$ cat config.mk
export PLATFORM = asap7
export DESIGN_NAME = rr_mux_select_arbiter
export DESIGN_NICKNAME = d
export VERILOG_FILES = /design/src/rtl/rr_mux_select_arbiter.sv
export SDC_FILE = /design/constraint.sdc
export NUM_CORES = 1
export LEC_CHECK = 0
export ABC_AREA = 1
export BUFFER_PORTS_ARGS = -buffer_cell BUFx3_ASAP7_75t_R
export CORE_ASPECT_RATIO = 1.4
export CORE_UTILIZATION = 43
export CORNER = BC
export DETAILED_ROUTE_END_ITERATION = 8
export PLACE_DENSITY_LB_ADDON = 0.25
export SETUP_SLACK_MARGIN = 20.0
export SYNTH_ARGS = -nofsm -noshare
export SYNTH_HDL_FRONTEND = slang
export SYNTH_SLANG_ARGS = --single-unit
$ cat constraint.sdc
# times in ps, capacitances in fF
create_clock -name clk -period 712 [get_ports clk]
set_clock_uncertainty 20 [all_clocks]
set_input_delay 35.6 -clock clk [delete_from_list [all_inputs] [get_ports clk]]
set_output_delay 35.6 -clock clk [all_outputs]
set_load 5 [all_outputs]
$ cat src/rtl/rr_mux_select_arbiter.sv
// Round-robin, burst-limited arbiter that drives the swapped-bit select of the
// downstream two-level 4:1 mux and a valid/ready handshake toward its consumer.
module rr_mux_select_arbiter #(
    parameter int BURST = 4
) (
    input  logic       clk,
    input  logic       reset,
    input  logic [3:0] req,
    input  logic       out_ready,
    output logic       out_valid,
    output logic [1:0] select,
    output logic [3:0] grant
);

    typedef enum logic [0:0] {
        IDLE  = 1'b0,
        GRANT = 1'b1
    } state_t;

    localparam logic [3:0] LAST_COUNT = 4'(BURST - 1);

    state_t     state_r;
    logic [1:0] owner_r;
    logic [1:0] ptr_r;
    logic [3:0] count_r;

    logic       xfer_s;
    logic       release_s;
    logic [1:0] arb_base_s;
    logic [2:0] arb_s;
    logic       win_found_s;
    logic [1:0] win_idx_s;

    // First set request at or after base, wrapping; {found, index}.
    // Scanned from the farthest offset down so the nearest one is kept.
    function automatic logic [2:0] rr_pick(input logic [3:0] r, input logic [1:0] base);
        logic [2:0] pick;
        logic [1:0] idx;
        pick = 3'b000;
        for (int i = 3; i >= 0; i--) begin
            idx = base + 2'(i);
            if (r[idx]) begin
                pick = {1'b1, idx};
            end
        end
        return pick;
    endfunction

    function automatic logic [3:0] onehot(input logic [1:0] idx);
        return 4'b0001 << idx;
    endfunction

    // The downstream mux wants the pair bit in select[0]: a=00, b=10, c=01, d=11.
    function automatic logic [1:0] mux_code(input logic [1:0] idx);
        return {idx[0], idx[1]};
    endfunction

    // Handshake, release decision and re-arbitration base for this cycle.
    always_comb begin
        out_valid  = 1'b0;
        xfer_s     = 1'b0;
        release_s  = 1'b0;
        arb_base_s = ptr_r;
        if (state_r == GRANT) begin
            out_valid  = req[owner_r];
            xfer_s     = req[owner_r] && out_ready;
            release_s  = !req[owner_r] || (xfer_s && (count_r == LAST_COUNT));
            arb_base_s = owner_r + 2'd1;
        end else begin
            out_valid  = 1'b0;
            xfer_s     = 1'b0;
            release_s  = 1'b0;
            arb_base_s = ptr_r;
        end
        arb_s       = rr_pick(req, arb_base_s);
        win_found_s = arb_s[2];
        win_idx_s   = arb_s[1:0];
    end

    // Arbiter FSM with registered select and grant; a release re-arbitrates
    // in the same edge so ownership passes without a bubble.
    always_ff @(posedge clk or posedge reset) begin
        if (reset) begin
            state_r <= IDLE;
            owner_r <= 2'd0;
            ptr_r   <= 2'd0;
            count_r <= 4'd0;
            select  <= 2'b00;
            grant   <= 4'b0000;
        end else begin
            case (state_r)
                IDLE: begin
                    if (win_found_s) begin
                        state_r <= GRANT;
                        owner_r <= win_idx_s;
                        count_r <= 4'd0;
                        select  <= mux_code(win_idx_s);
                        grant   <= onehot(win_idx_s);
                    end else begin
                        state_r <= IDLE;
                        grant   <= 4'b0000;
                    end
                end
                GRANT: begin
                    if (release_s) begin
                        ptr_r <= owner_r + 2'd1;
                        if (win_found_s) begin
                            state_r <= GRANT;
                            owner_r <= win_idx_s;
                            count_r <= 4'd0;
                            select  <= mux_code(win_idx_s);
                            grant   <= onehot(win_idx_s);
                        end else begin
                            state_r <= IDLE;
                            count_r <= 4'd0;
                            grant   <= 4'b0000;
                        end
                    end else if (xfer_s) begin
                        count_r <= count_r + 4'd1;
                    end else begin
                        count_r <= count_r;
                    end
                end
                default: begin
                    state_r <= IDLE;
                    grant   <= 4'b0000;
                end
            endcase
        end
    end

endmodule

* Yosys cells after proc, flatten, opt, wreduce, memory -nomap -nowiden
Cells that the tools add are included.
** Operators by class
- $add $sub $neg :: 5
- Order comparisons :: 5
- Equality and inequality tests :: 4
- Shifts and indexed selects :: 1
- Multiplexer cells :: 34
- Bitwise operators :: 1
- Reductions and logical operators :: 6
** Operator list (number)
- $mux 4 :: 5
- $pmux 4 s2 :: 2
- $lt 2x3->1 const B :: 5
- $mux 3 :: 4
- $bmux 1 s2 :: 5
- $mux 1 :: 10
- $mux 2 :: 5
- $pmux 2 s2 :: 2
- $add 2x1->2 const B :: 2
- $add 2x2->2 const B :: 2
- $add 4x1->4 const B :: 1
- $eq 4x2->1 const B :: 1
- $reduce_and 2->1 :: 2
- $shl 1x2->4 const A :: 1
- $ne 3x1->1 const B :: 1
- $logic_and 1x1->1 :: 2
- $ne 2x1->1 const B :: 1
- $ne 2x2->1 const B :: 1
- $pmux 1 s2 :: 1
- $logic_not 1->1 :: 1
- $logic_or 1x1->1 :: 1
- $not 1->1 :: 1
** Storage, ports and cells
- Bits in registers :: 15
- Input port bits :: 7
- Output and inout bits :: 7
- Word-level logic and storage cells :: 62

* Logic depth before layout (Yosys ltp)
Gate-level depths: netlist of the first run.
- Depth in word-level cells :: 13
- Depth in mapped cells :: 13
- Depth with buffers taken out :: 12

* Worst setup path before layout of the first run
No wires, ideal clock.
- Kind :: reg2reg
- Start :: register state_r
- End :: register grant[0]
- Setup time :: 15.1 ps
- Arrival time :: 206.5 ps
- Data required time :: 676.9 ps
- Slack :: 470.3 ps
- Cell stages (with the launch flop) :: 13
- Path buffers :: 1
- Clock period less this slack :: 241.7 ps
- Path through :: DFFASRHQNx1 > BUFx12f > INVx3 > NOR2x1 > NOR2x2 > NAND2x2 > NAND2x2 > OAI21x1 > NAND2x1 > OAI21x1 > NAND2x1 > OAI21x1 > OAI21x1
** On the way
- Cells in the longest elaborated chain, start to end :: 12
- Elaborated cells between the ends (all ways) :: 23
- Those cells by class :: add/sub: 3; eq/ne: 1; shift: 1; mux: 17; bitwise: 1
** Ends and longest elaborated chain
- from (decl) :: line 22 : state_t state_r;
- from (signal assigned) :: line 84 : state_r <= IDLE;
- from (signal assigned) :: line 94 : state_r <= GRANT;
- from (signal assigned) :: line 100 : state_r <= IDLE;
- $mux 2 :: line 64 : if (state_r == GRANT) begin
- $add 2x2->2 :: line 41 : idx = base + 2'(i);
- $bmux 1 s2 :: line 42 : if (r[idx]) begin
- $mux 1 (not written as such) :: line 42
- $mux 3 (4 in series) :: line 42
- $shl 1x2->4 :: line 50 : return 4'b0001 << idx;
- $mux 4 :: line 93, 107
- $mux 4 :: line 105 : if (release_s) begin
- $pmux 4 s2 :: line 91 : case (state_r)
- to (signal assigned) :: line 98 : grant <= onehot(win_idx_s);
- to (signal assigned) :: line 112 : grant <= onehot(win_idx_s);
- to (decl) :: line 12 : output logic [3:0] grant
Parallel ways exist; a longest one is shown, timed or not. The select of a mux whose other input is x is not followed.
A chain may end at the register's enable or synchronous reset.

* Worst setup path in the final report of the first run
Same ends and word-level chain as after synthesis.

==> results of run 1 <==
[kinds of logic (layout without fill, tap and decap cells)]
family                 after synthesis  count (layout)
AND/OR/NAND/NOR                     51              51
AO/OA/AOI/OAI                       37              37
buffers and inverters               28              43
flip-flops                          13              13
other                                1              13
XOR/XNOR                             4               4
[per-stage QoR]
step / instance area, um2 / utilization (%) / power, W / hold WS [ps] / setup slack (ps)
4_1_cts: 20.5 / 53.1 / 0.000303 / 6.61 / 428
5_1_grt: 20.5 / 53.1 / 0.000313 / 6.69 / 417
6_report: 20.5 / 53.1 / 0.000300 / 6.76 / 428
3_3_place_gp: 20.0 / 51.7 / 0.000277 / 21.8 / 429
3_5_place_dp: 20.0 / 51.7 / 0.000278 / 22.9 / 429
2_1_floorplan: 17.8 / - / 0.000255 / 18.2 / 470
[worst register-to-register path: stages, from the launching register on]
cell	delay, ps
DFFASRHQNx1	78
INVx3	24
NOR2x1	19
NOR2x2	23
NAND2x2	12
NAND2x2	12
OAI21x1	17
NAND2x1	13
OAI21x1	15
NAND2x1	14
OAI21x1	15
OAI21x1	11
[metal layers]
metal  routed length, um  part of all wire (%)  vias to the layer above
M1                     -                     -                      461
M2                    98                    35                      609
M3                   162                    57                       40
M4                    14                   5.0                        7
M5                     7                   2.5                        0
M6                     0                     0                        0
M7                     0                     0                        -
[cell usage in the layout (no fill, tap or decap), types with 2 or more instances in the layout]
master	count
AND2x2	3
AND2x4	3
AND3x1	2
AO21x1	6
AOI21x1	6
BUFx2	4
BUFx3	13
DFFASRHQNx1	13
INVx1	17
INVx2	6
INVx3	2
NAND2x1	14
NAND2x2	4
NAND3x1	2
NOR2x1	10
NOR2x2	9
NOR3x1	2
OA21x2	5
OAI21x1	18
TIEHIx1	13
XOR2x2	2
[registers in the layout, indices dropped and copies added (netlist names)]
name,count
select,1
state_r,1
ptr_r,2
grant,4
count_r,4
owner_r,1
[power by group through the flow]
stage / Sequential (W) / Clock (W) / Combinational, W
2_1_floorplan: 0.0000487 / 0 / 0.000206
3_3_place_gp: 0.0000565 / 0 / 0.000220
3_5_place_dp: 0.0000564 / 0 / 0.000222
4_1_cts: 0.0000558 / 0.0000249 / 0.000222
5_1_grt: 0.0000564 / 0.0000256 / 0.000231
6_report: 0.0000557 / 0.0000248 / 0.000220
[layout make-up]
| cell class | instances | area, um2 |
|---|---|---|
| Tie cell | 13 | 0.569 |
| Timing Repair Buffer | 14 | 1.21 |
| Fill cell | 228 | 18.1 |
| Inverter | 25 | 1.24 |
| Tap cell | 54 | 1.57 |
| Multi-Input combinational cell | 92 | 10.5 |
| Sequential cell | 13 | 4.93 |
| Clock buffer | 4 | 0.452 |
[worst max path at each step]
stage               end  slack, ps  cells after the start
2_1_floorplan  grant[0]        470                     12
3_3_place_gp   grant[0]        429                     11
3_5_place_dp   grant[0]        429                     11
4_1_cts        grant[0]        428                     11
5_1_grt        grant[0]        417                     11
6_report       grant[0]        428                     11
[repair_timing]
action,CTS,global route
hold buffers,1,0
resized for setup,0,0
endpoints found under the hold margin,9,0
==> flow_metrics.env, run 1 <==
export IMPL_grt_use_m3_pct=12.2
export IMPL_die_y_um=9.49
export IMPL_start_kind="register"
export IMPL_crit_buf_inv=1
export IMPL_status="finished, final reports clean"
export IMPL_row_count=27
export IMPL_cts_sinks=13
export IMPL_vias=1117
export IMPL_syn_area_um2=17.2
export IMPL_r2r_end="grant[0]"
export IMPL_synth_comb_area_leader="simple AND/OR/NAND/NOR gates"
export IMPL_dp_cells=210
export IMPL_insertion_delay_ps=31
export IMPL_grt_max_degree=14
export IMPL_grt_pass1_vias=1109
export IMPL_dr_pass1_iters=3
export IMPL_max_stage_delay_ps=78
export IMPL_crit_path_end_kind="register"
export IMPL_setup_viol=0
export IMPL_htree_levels=1
export IMPL_holdPathStages=3
export IMPL_start_util_pct=44.7
export IMPL_synth_flop_cell="DFFASRHQNx1"
export IMPL_cp_cell_sequence="INVx3, NOR2x1, NOR2x2, NAND2x2, NAND2x2, OAI21x1, NAND2x1, OAI21x1, NAND2x1, OAI21x1, OAI21x1"
export IMPL_ys_types=28
export IMPL_netSwitchingPower_w=0.000159
export IMPL_grt_use_m2_pct=12.3
export IMPL_cts_clk_slew_worst_paths_ps=19
export IMPL_min_period_ps=284
export IMPL_synth_compound_area_share_pct=23.9
export IMPL_dieArea_um2=69.8
export IMPL_sw_frac_of_total_pct=53.0
export IMPL_worstRegToRegCells=11
export IMPL_crit_type="register to register"
export IMPL_gp_congestion=0.486
export IMPL_synth_area_leader_cell="DFFASRHQNx1"
export IMPL_crit_arrival_ps=284
export IMPL_final_min_period_over_clock_period_pct=39.9
export IMPL_seqPwrFrac_pct=18.6
export IMPL_diodes=0
export IMPL_ys_ff_latch=13
export IMPL_syn_inst=134
export IMPL_top_usage_layer="M2"
export IMPL_drc_errors=0
export IMPL_fmax_mhz=3520
export IMPL_min_from="out_ready"
export IMPL_worstPathRequired_ps=712
export IMPL_yosysSeqAreaShare_pct=28.6
export IMPL_final_cells=215
export IMPL_synthTopCellsByArea="DFFASRHQNx1, OAI21x1, NOR2x2"
export IMPL_synthSimpleGateAreaFrac_pct=33.2
export IMPL_wl_um=282
export IMPL_p_leak_nw=10.7
export IMPL_layout_drive_gt1_share_pct=32.9
export IMPL_synth_xor_area_share_pct=3.80
export IMPL_power_frac_comb_pct=73.2
export IMPL_cts_setup_buffers=0
export IMPL_synth_top_area_share_pct=28.6
export IMPL_synthAdderAreaFrac_pct=0
export IMPL_synthTopCellsByCount="OAI21x1, INVx1, NAND2x1"
export IMPL_port_buffers=13
export IMPL_syn2layout_area_growth_pct=18.8
export IMPL_drt_iter0_drc=30
export IMPL_grt_use_m4_pct=0.868
export IMPL_reg2reg_slack_ps=428
export IMPL_finalHoldViolCount=0
export IMPL_clockBufferDepth=2
export IMPL_holdPathEnd="count_r[0]"
export IMPL_overflow=0
export IMPL_cts_buffers=3
export IMPL_tns_ps=0
export IMPL_cts_root_buffer="BUFx2"
export IMPL_startpoint="state_r"
export IMPL_die_x_um=7.35
export IMPL_rr_startpoint="state_r"
export IMPL_hold_path_class="primary input to register"
export IMPL_vias_per_cell=5.20
export IMPL_cpLargestDelayFamily="simple AND/OR/NAND/NOR gates"
export IMPL_grt_pass1_wl_um=506
export IMPL_final_nets=169
export IMPL_post_dp_hpwl_um=250
export IMPL_path_max_fanout=8
export IMPL_yosys_cell_count_top_type="OAI21x1"
export IMPL_maxCapViolCount=0
export IMPL_slew_headroom_pct=73.0
export IMPL_synthArstFlopShare_pct=100
export IMPL_cp_slowest_cell="DFFASRHQNx1"
export IMPL_pwr_share_clk_pct=8.3
export IMPL_syn_avg_cell_area_um2=0.129
export IMPL_slew_viol_final=0
export IMPL_ant_nets=0
export IMPL_wl_per_cell_um=1.31
export IMPL_num_io_pins=14
export IMPL_crit_path_frequent_cell="OAI21x1"
export IMPL_max_vdd_ir_drop_mv=4.46
export IMPL_power_density_nw_per_um2=14700
export IMPL_grtUsageTotal_pct=5.72
export IMPL_rsz0062_at_grt="false"
export IMPL_tightest_slew_ps=86.5
export IMPL_core_um2=38.6
export IMPL_ys_warnings_count=1
export IMPL_internal_power_w=0.000141
export IMPL_cts_tree="done"
Note: power is estimated with default switching activity, not from simulation.
==> run 2, diff against run 1 <==
Clock period 712 ps to 255 ps, I/O delays scaled along.
==> run 2 against run 1 <==
Global-route usage up 0.16 points. Register-to-register slack worse by 420 ps. Routed wire length grew 12%. Worst setup slack lost 420 ps. Design area rose by 13%. Fmax up 15%. Count of clock-buffer cells in the layout stayed put. Sequential power increased by 140%. Worst hold slack worse by 3.5 ps. Sequential cell count unchanged. Clock power grew to 2.8 times the previous value.
==> flow_metrics.env, run 2 (synthesized netlist as in run 1, its figures left out) <==
export IMPL_crit_buf_inv=3
export IMPL_die_x_um=7.35
export IMPL_slew_headroom_pct=77.3
export IMPL_fmax_mhz=4050
export IMPL_drc_errors=0
export IMPL_wl_per_cell_um=1.30
export IMPL_sw_frac_of_total_pct=49.9
export IMPL_row_count=27
export IMPL_cts_buffers=3
export IMPL_seqPwrFrac_pct=14.4
export IMPL_core_um2=38.6
export IMPL_path_max_fanout=7
export IMPL_worstPathRequired_ps=253
export IMPL_reg_top3="count_r: 4 flops, grant: 4 flops, ptr_r: 2 flops"
export IMPL_final_min_period_over_clock_period_pct=96.9
export IMPL_start_kind="register"
export IMPL_port_buffers=13
export IMPL_holdPathStages=4
export IMPL_htree_levels=1
export IMPL_cp_cell_sequence="BUFx6f, AND2x4, NOR2x2, BUFx3, NOR2x1, OAI21x1, BUFx3, NAND3x1, AOI21x1, OAI21x1, OAI21x1"
export IMPL_place_area_um2=20.6
export IMPL_rsz0062_at_grt="true"
export IMPL_syn2layout_area_growth_pct=34.0
export IMPL_hold_path_class="primary input to register"
export IMPL_fillers=229
export IMPL_cts_tree="done"
export IMPL_grtUsageTotal_pct=5.88
export IMPL_layout_common_cells="BUFx3, OAI21x1, INVx1"
export IMPL_wl_um=315
export IMPL_dp_slack_ps=6.57
export IMPL_grt_max_degree=13
export IMPL_final_nets=197
export IMPL_diodes=0
export IMPL_max_vdd_ir_drop_mv=12.5
export IMPL_num_io_pins=14
export IMPL_post_dp_hpwl_um=255
export IMPL_internal_power_w=0.000473
export IMPL_tightest_slew_ps=72.5
export IMPL_slew_viol_final=0
export IMPL_finalPower_w=0.000944
export IMPL_pwr_share_clk_pct=7.2
export IMPL_tns_ps=0
export IMPL_seq_area_um2=4.93
export IMPL_wl_m2_um=102
export IMPL_cp_slowest_cell="DFFASRHQNx1"
export IMPL_reg2reg_slack_ps=8
export IMPL_grt_pass1_wl_um=524
export IMPL_worstRegToRegCells=11
export IMPL_layout_drive_gt1_share_pct=43.9
export IMPL_dr_pass1_iters=2
export IMPL_netSwitchingPower_w=0.000471
export IMPL_r2r_end="grant[1]"
export IMPL_cts_sinks=13
export IMPL_die_y_um=9.49
export IMPL_rr_startpoint="state_r"
export IMPL_vias=1264
export IMPL_p_leak_nw=13.0
export IMPL_finalInstanceArea_um2=23.1
export IMPL_setup_viol=0
export IMPL_cpLargestDelayFamily="compound AO/OA/AOI/OAI gates"
export IMPL_dieArea_um2=69.8
export IMPL_overflow=0
export IMPL_maxCapViolCount=0
export IMPL_holdPathEnd="state_r"
export IMPL_setup_ws_ps=7.87
export IMPL_vias_per_cell=5.20
export IMPL_wl_m4_um=13
export IMPL_start_util_pct=44.7
export IMPL_cts_clk_slew_worst_paths_ps=18
export IMPL_final_common_cell="BUFx3"
export IMPL_power_frac_comb_pct=78.3
export IMPL_multiInputGateArea_um2=10.6
export IMPL_min_period_ps=247
export IMPL_min_from="req[3]"
export IMPL_cts_root_buffer="BUFx2"
export IMPL_finalHoldViolCount=0
export IMPL_max_stage_delay_ps=44
export IMPL_grt_pass1_vias=1231
export IMPL_crit_type="register to register"
export IMPL_clockBufferDepth=2
export IMPL_crit_path_frequent_cell="OAI21x1"
export IMPL_crit_arrival_ps=245
export IMPL_holdWs_ps=3.28
export IMPL_insertion_delay_ps=31
export IMPL_gp_congestion=0.491
export IMPL_status="finished, final reports clean"
export IMPL_ant_nets=0
export IMPL_drt_iter0_drc=14
export IMPL_crit_path_end_kind="register"
export IMPL_power_density_nw_per_um2=40900
export IMPL_dr_wl_m3_um=188
[run 2: power by group through the flow]
| stage | Clock, W | Sequential (W) | Combinational, W |
|---|---|---|---|
| 2_1_floorplan | 0 | 0.000137 | 0.000578 |
| 3_3_place_gp | 0 | 0.000139 | 0.000655 |
| 3_5_place_dp | 0 | 0.000139 | 0.000663 |
| 4_1_cts | 0.0000689 | 0.000137 | 0.000695 |
| 5_1_grt | 0.0000708 | 0.000138 | 0.000771 |
| 6_report | 0.0000683 | 0.000136 | 0.000740 |
[run 2: worst max-delay path by stage]
stage               startpoint         to  slack (ps)  cells past startpoint
global route        owner_r[0]   grant[1]           3                     10
finish                 state_r   grant[1]           8                     11
floorplan              state_r   grant[3]          15                     10
CTS                    state_r   grant[3]           9                     11
detailed placement  owner_r[0]  select[0]           7                     10
global placement    owner_r[0]  select[0]           8                     10
[run 2: layout make-up]
| class | instances | area share (%) |
|---|---|---|
| inverter | 25 | 5.43 |
| clock buffer | 4 | 1.96 |
| timing repair buffer | 42 | 16.0 |
| tap | 54 | 6.81 |
| multi-input combinational | 92 | 46.0 |
| tie | 13 | 2.46 |
| sequential | 13 | 21.3 |
[run 2: repair_timing]
action,in CTS,in global routing
hold buffers,6,0
resized for setup,0,1
pin swaps,8,9
hold endpoints to repair,17,0
endpoints found under the setup margin,6,8
setup buffers,7,11
[run 2: routing by layer]
layer,GRT usage (%),vias to the layer above,share of wire [%]
M7,0,-,0
M6,0,0,0
M5,2.42,0,3.2
M4,0.931,9,4.1
M3,13.5,36,60
M2,11.2,701,32
M1,-,518,-
[run 2: worst register-to-register path, stage by stage (launching register included)]
cell,delay (ps)
DFFASRHQNx1,44
BUFx6f,19
AND2x4,18
NOR2x2,19
BUFx3,20
NOR2x1,10
OAI21x1,19
BUFx3,18
NAND3x1,8
AOI21x1,11
OAI21x1,15
OAI21x1,14
[run 2: per-stage QoR]
stage | instances | util [%]
global route | 243 | 59.9
finish | 243 | 59.9
floorplan | 146 | -
CTS | 232 | 57.4
global placement | 215 | 53.5
detailed placement | 215 | 53.5
==> run 3, diff against run 2 <==
Settings changed: CORE_UTILIZATION 43 to 53.
==> run 3 against run 2 <==
Utilization is 14 points higher. Global-route usage is 0.98 points higher. Sequential power hardly changed. Highest routed layer unchanged. Via count hardly changed. Final cell count is 3.7% lower. Worst hold slack worse by 2.5 ps. Sequential share of layout area is 0.30 points higher.
==> flow_metrics.env, run 3 (synthesized netlist as in run 1, its figures left out) <==
export IMPL_seqPwrFrac_pct=14.6
export IMPL_cts_tree="done"
export IMPL_vias=1263
export IMPL_finalPower_w=0.000935
export IMPL_wl_m4_um=16
export IMPL_power_density_nw_per_um2=41000
export IMPL_diodes=0
export IMPL_slew_viol_final=0
export IMPL_worstPathRequired_ps=253
export IMPL_drc_errors=0
export IMPL_core_um2=30.8
export IMPL_hold_path_class="primary input to async pin"
export IMPL_internal_power_w=0.000461
export IMPL_tightest_slew_ps=79.7
export IMPL_setup_viol=0
export IMPL_num_io_pins=14
export IMPL_grt_pass1_vias=1242
export IMPL_clockBufferDepth=2
export IMPL_start_kind="register"
export IMPL_sw_frac_of_total_pct=50.7
export IMPL_reg_top3="count_r: 4 flops, grant: 4 flops, ptr_r: 2 flops"
export IMPL_vias_per_cell=5.40
export IMPL_netSwitchingPower_w=0.000474
export IMPL_wl_per_cell_um=1.33
export IMPL_ant_nets=0
export IMPL_final_nets=194
export IMPL_layout_common_cells="BUFx3, OAI21x1, INVx1"
export IMPL_insertion_delay_ps=30
export IMPL_p_leak_nw=13.0
export IMPL_rsz0062_at_grt="true"
export IMPL_port_buffers=13
export IMPL_finalHoldViolCount=0
export IMPL_htree_levels=1
export IMPL_cts_clk_slew_worst_paths_ps=18
export IMPL_tns_ps=0
export IMPL_min_period_ps=243
export IMPL_grt_pass1_wl_um=524
export IMPL_rr_startpoint="state_r"
export IMPL_dieArea_um2=59.7
export IMPL_fmax_mhz=4110
export IMPL_crit_type="register to register"
export IMPL_r2r_end="select[0]"
export IMPL_slew_headroom_pct=75.1
export IMPL_power_frac_comb_pct=80.5
export IMPL_die_y_um=8.75
export IMPL_dr_wl_m3_um=186
export IMPL_grtUsageTotal_pct=6.86
export IMPL_row_count=24
export IMPL_worstRegToRegCells=12
export IMPL_start_util_pct=56.0
export IMPL_dr_pass1_iters=2
export IMPL_final_min_period_over_clock_period_pct=95.4
export IMPL_path_max_fanout=8
export IMPL_cts_buffers=3
export IMPL_drt_iter0_drc=15
export IMPL_cts_root_buffer="BUFx2"
export IMPL_status="finished, final reports clean"
export IMPL_maxCapViolCount=0
export IMPL_max_vdd_ir_drop_mv=11.4
export IMPL_post_dp_hpwl_um=248
export IMPL_crit_path_end_kind="register"
export IMPL_wl_um=312
export IMPL_layout_drive_gt1_share_pct=43.5
export IMPL_pwr_share_clk_pct=4.9
export IMPL_overflow=0
export IMPL_syn2layout_area_growth_pct=32.1
export IMPL_gp_congestion=0.506
export IMPL_die_x_um=6.82
export IMPL_final_common_cell="BUFx3"
export IMPL_cts_sinks=13
export IMPL_reg2reg_slack_ps=12
export IMPL_grt_max_degree=14
export IMPL_wl_m2_um=100
export IMPL_crit_arrival_ps=241
-- run 3: cell types whose count changed in the layout (fill, tap and decap cells not counted), sizes merged --
cell | previous run | this run
BUF | 46 | 43
-- run 3: per-stage QoR --
stage | instances | hold slack [ps] | utilization [%] | setup WS [ps] | cell area, um2
after global routing | 234 | 2.16 | 74.0 | 6.51 | 22.8
after detailed placement | 208 | 10.8 | 66.1 | 7.62 | 20.4
after CTS | 229 | 0.797 | 72.1 | 13.0 | 22.2
final | 234 | 0.743 | 74.0 | 11.7 | 22.8
after global placement | 208 | 10.7 | 66.1 | 9.12 | 20.4
after floorplan | 146 | -4.70 | - | 15.5 | 17.9
-- run 3: timing repair --
action | CTS | global route
gates resized for setup | 0 | 4
endpoints found under the setup margin | 6 | 6
pin swaps | 9 | 12
hold endpoints to repair | 17 | 0
hold buffers | 4 | 0
setup buffers | 13 | 5
-- run 3: cell type report --
type,instances,area (um2)
Multi-Input combinational cell,92,10.7
Fill cell,176,8.00
Sequential cell,13,4.93
Timing Repair Buffer,39,3.65
Tap cell,48,1.40
Inverter,25,1.27
Tie cell,13,0.569
Clock buffer,4,0.292
-- run 3: power by group through the flow --
stage	logic (W)	clock network, W	registers, W
global route	0.000778	0.0000479	0.000138
CTS	0.000714	0.0000460	0.000137
detailed placement	0.000654	0	0.000141
finish	0.000752	0.0000461	0.000136
floorplan	0.000578	0	0.000137
global placement	0.000647	0	0.000141
-- run 3: worst max path at each step --
stage	startpoint	to	slack, ps	cells after the start
2_1_floorplan	state_r	grant[3]	15	10
3_3_place_gp	ptr_r[0]	select[0]	9	11
3_5_place_dp	state_r	grant[3]	8	12
4_1_cts	owner_r[0]	select[0]	13	10
5_1_grt	state_r	grant[0]	7	11
6_report	state_r	select[0]	12	12
-- run 3: routing by layer --
| layer | vias to the layer above | global-route usage (%) | part of all wire, % |
|---|---|---|---|
| M7 | - | 0 | 0 |
| M6 | 0 | 0 | 0 |
| M5 | 0 | 2.65 | 2.9 |
| M4 | 8 | 1.04 | 5.1 |
| M3 | 41 | 16.1 | 60 |
| M2 | 703 | 12.8 | 32 |
| M1 | 511 | - | - |
-- run 3: critical path: stages (launching register included) --
cell and delay (ps):
DFFASRHQNx1 44, BUFx6f 19, AND2x4 17, NOR2x2 19, NOR2x2 13, NOR2x1 10
NOR2x1 15, INVx2 8, AOI21x1 9, INVx2 7, OAI21x1 13, NAND2x1 15
OA21x2 17
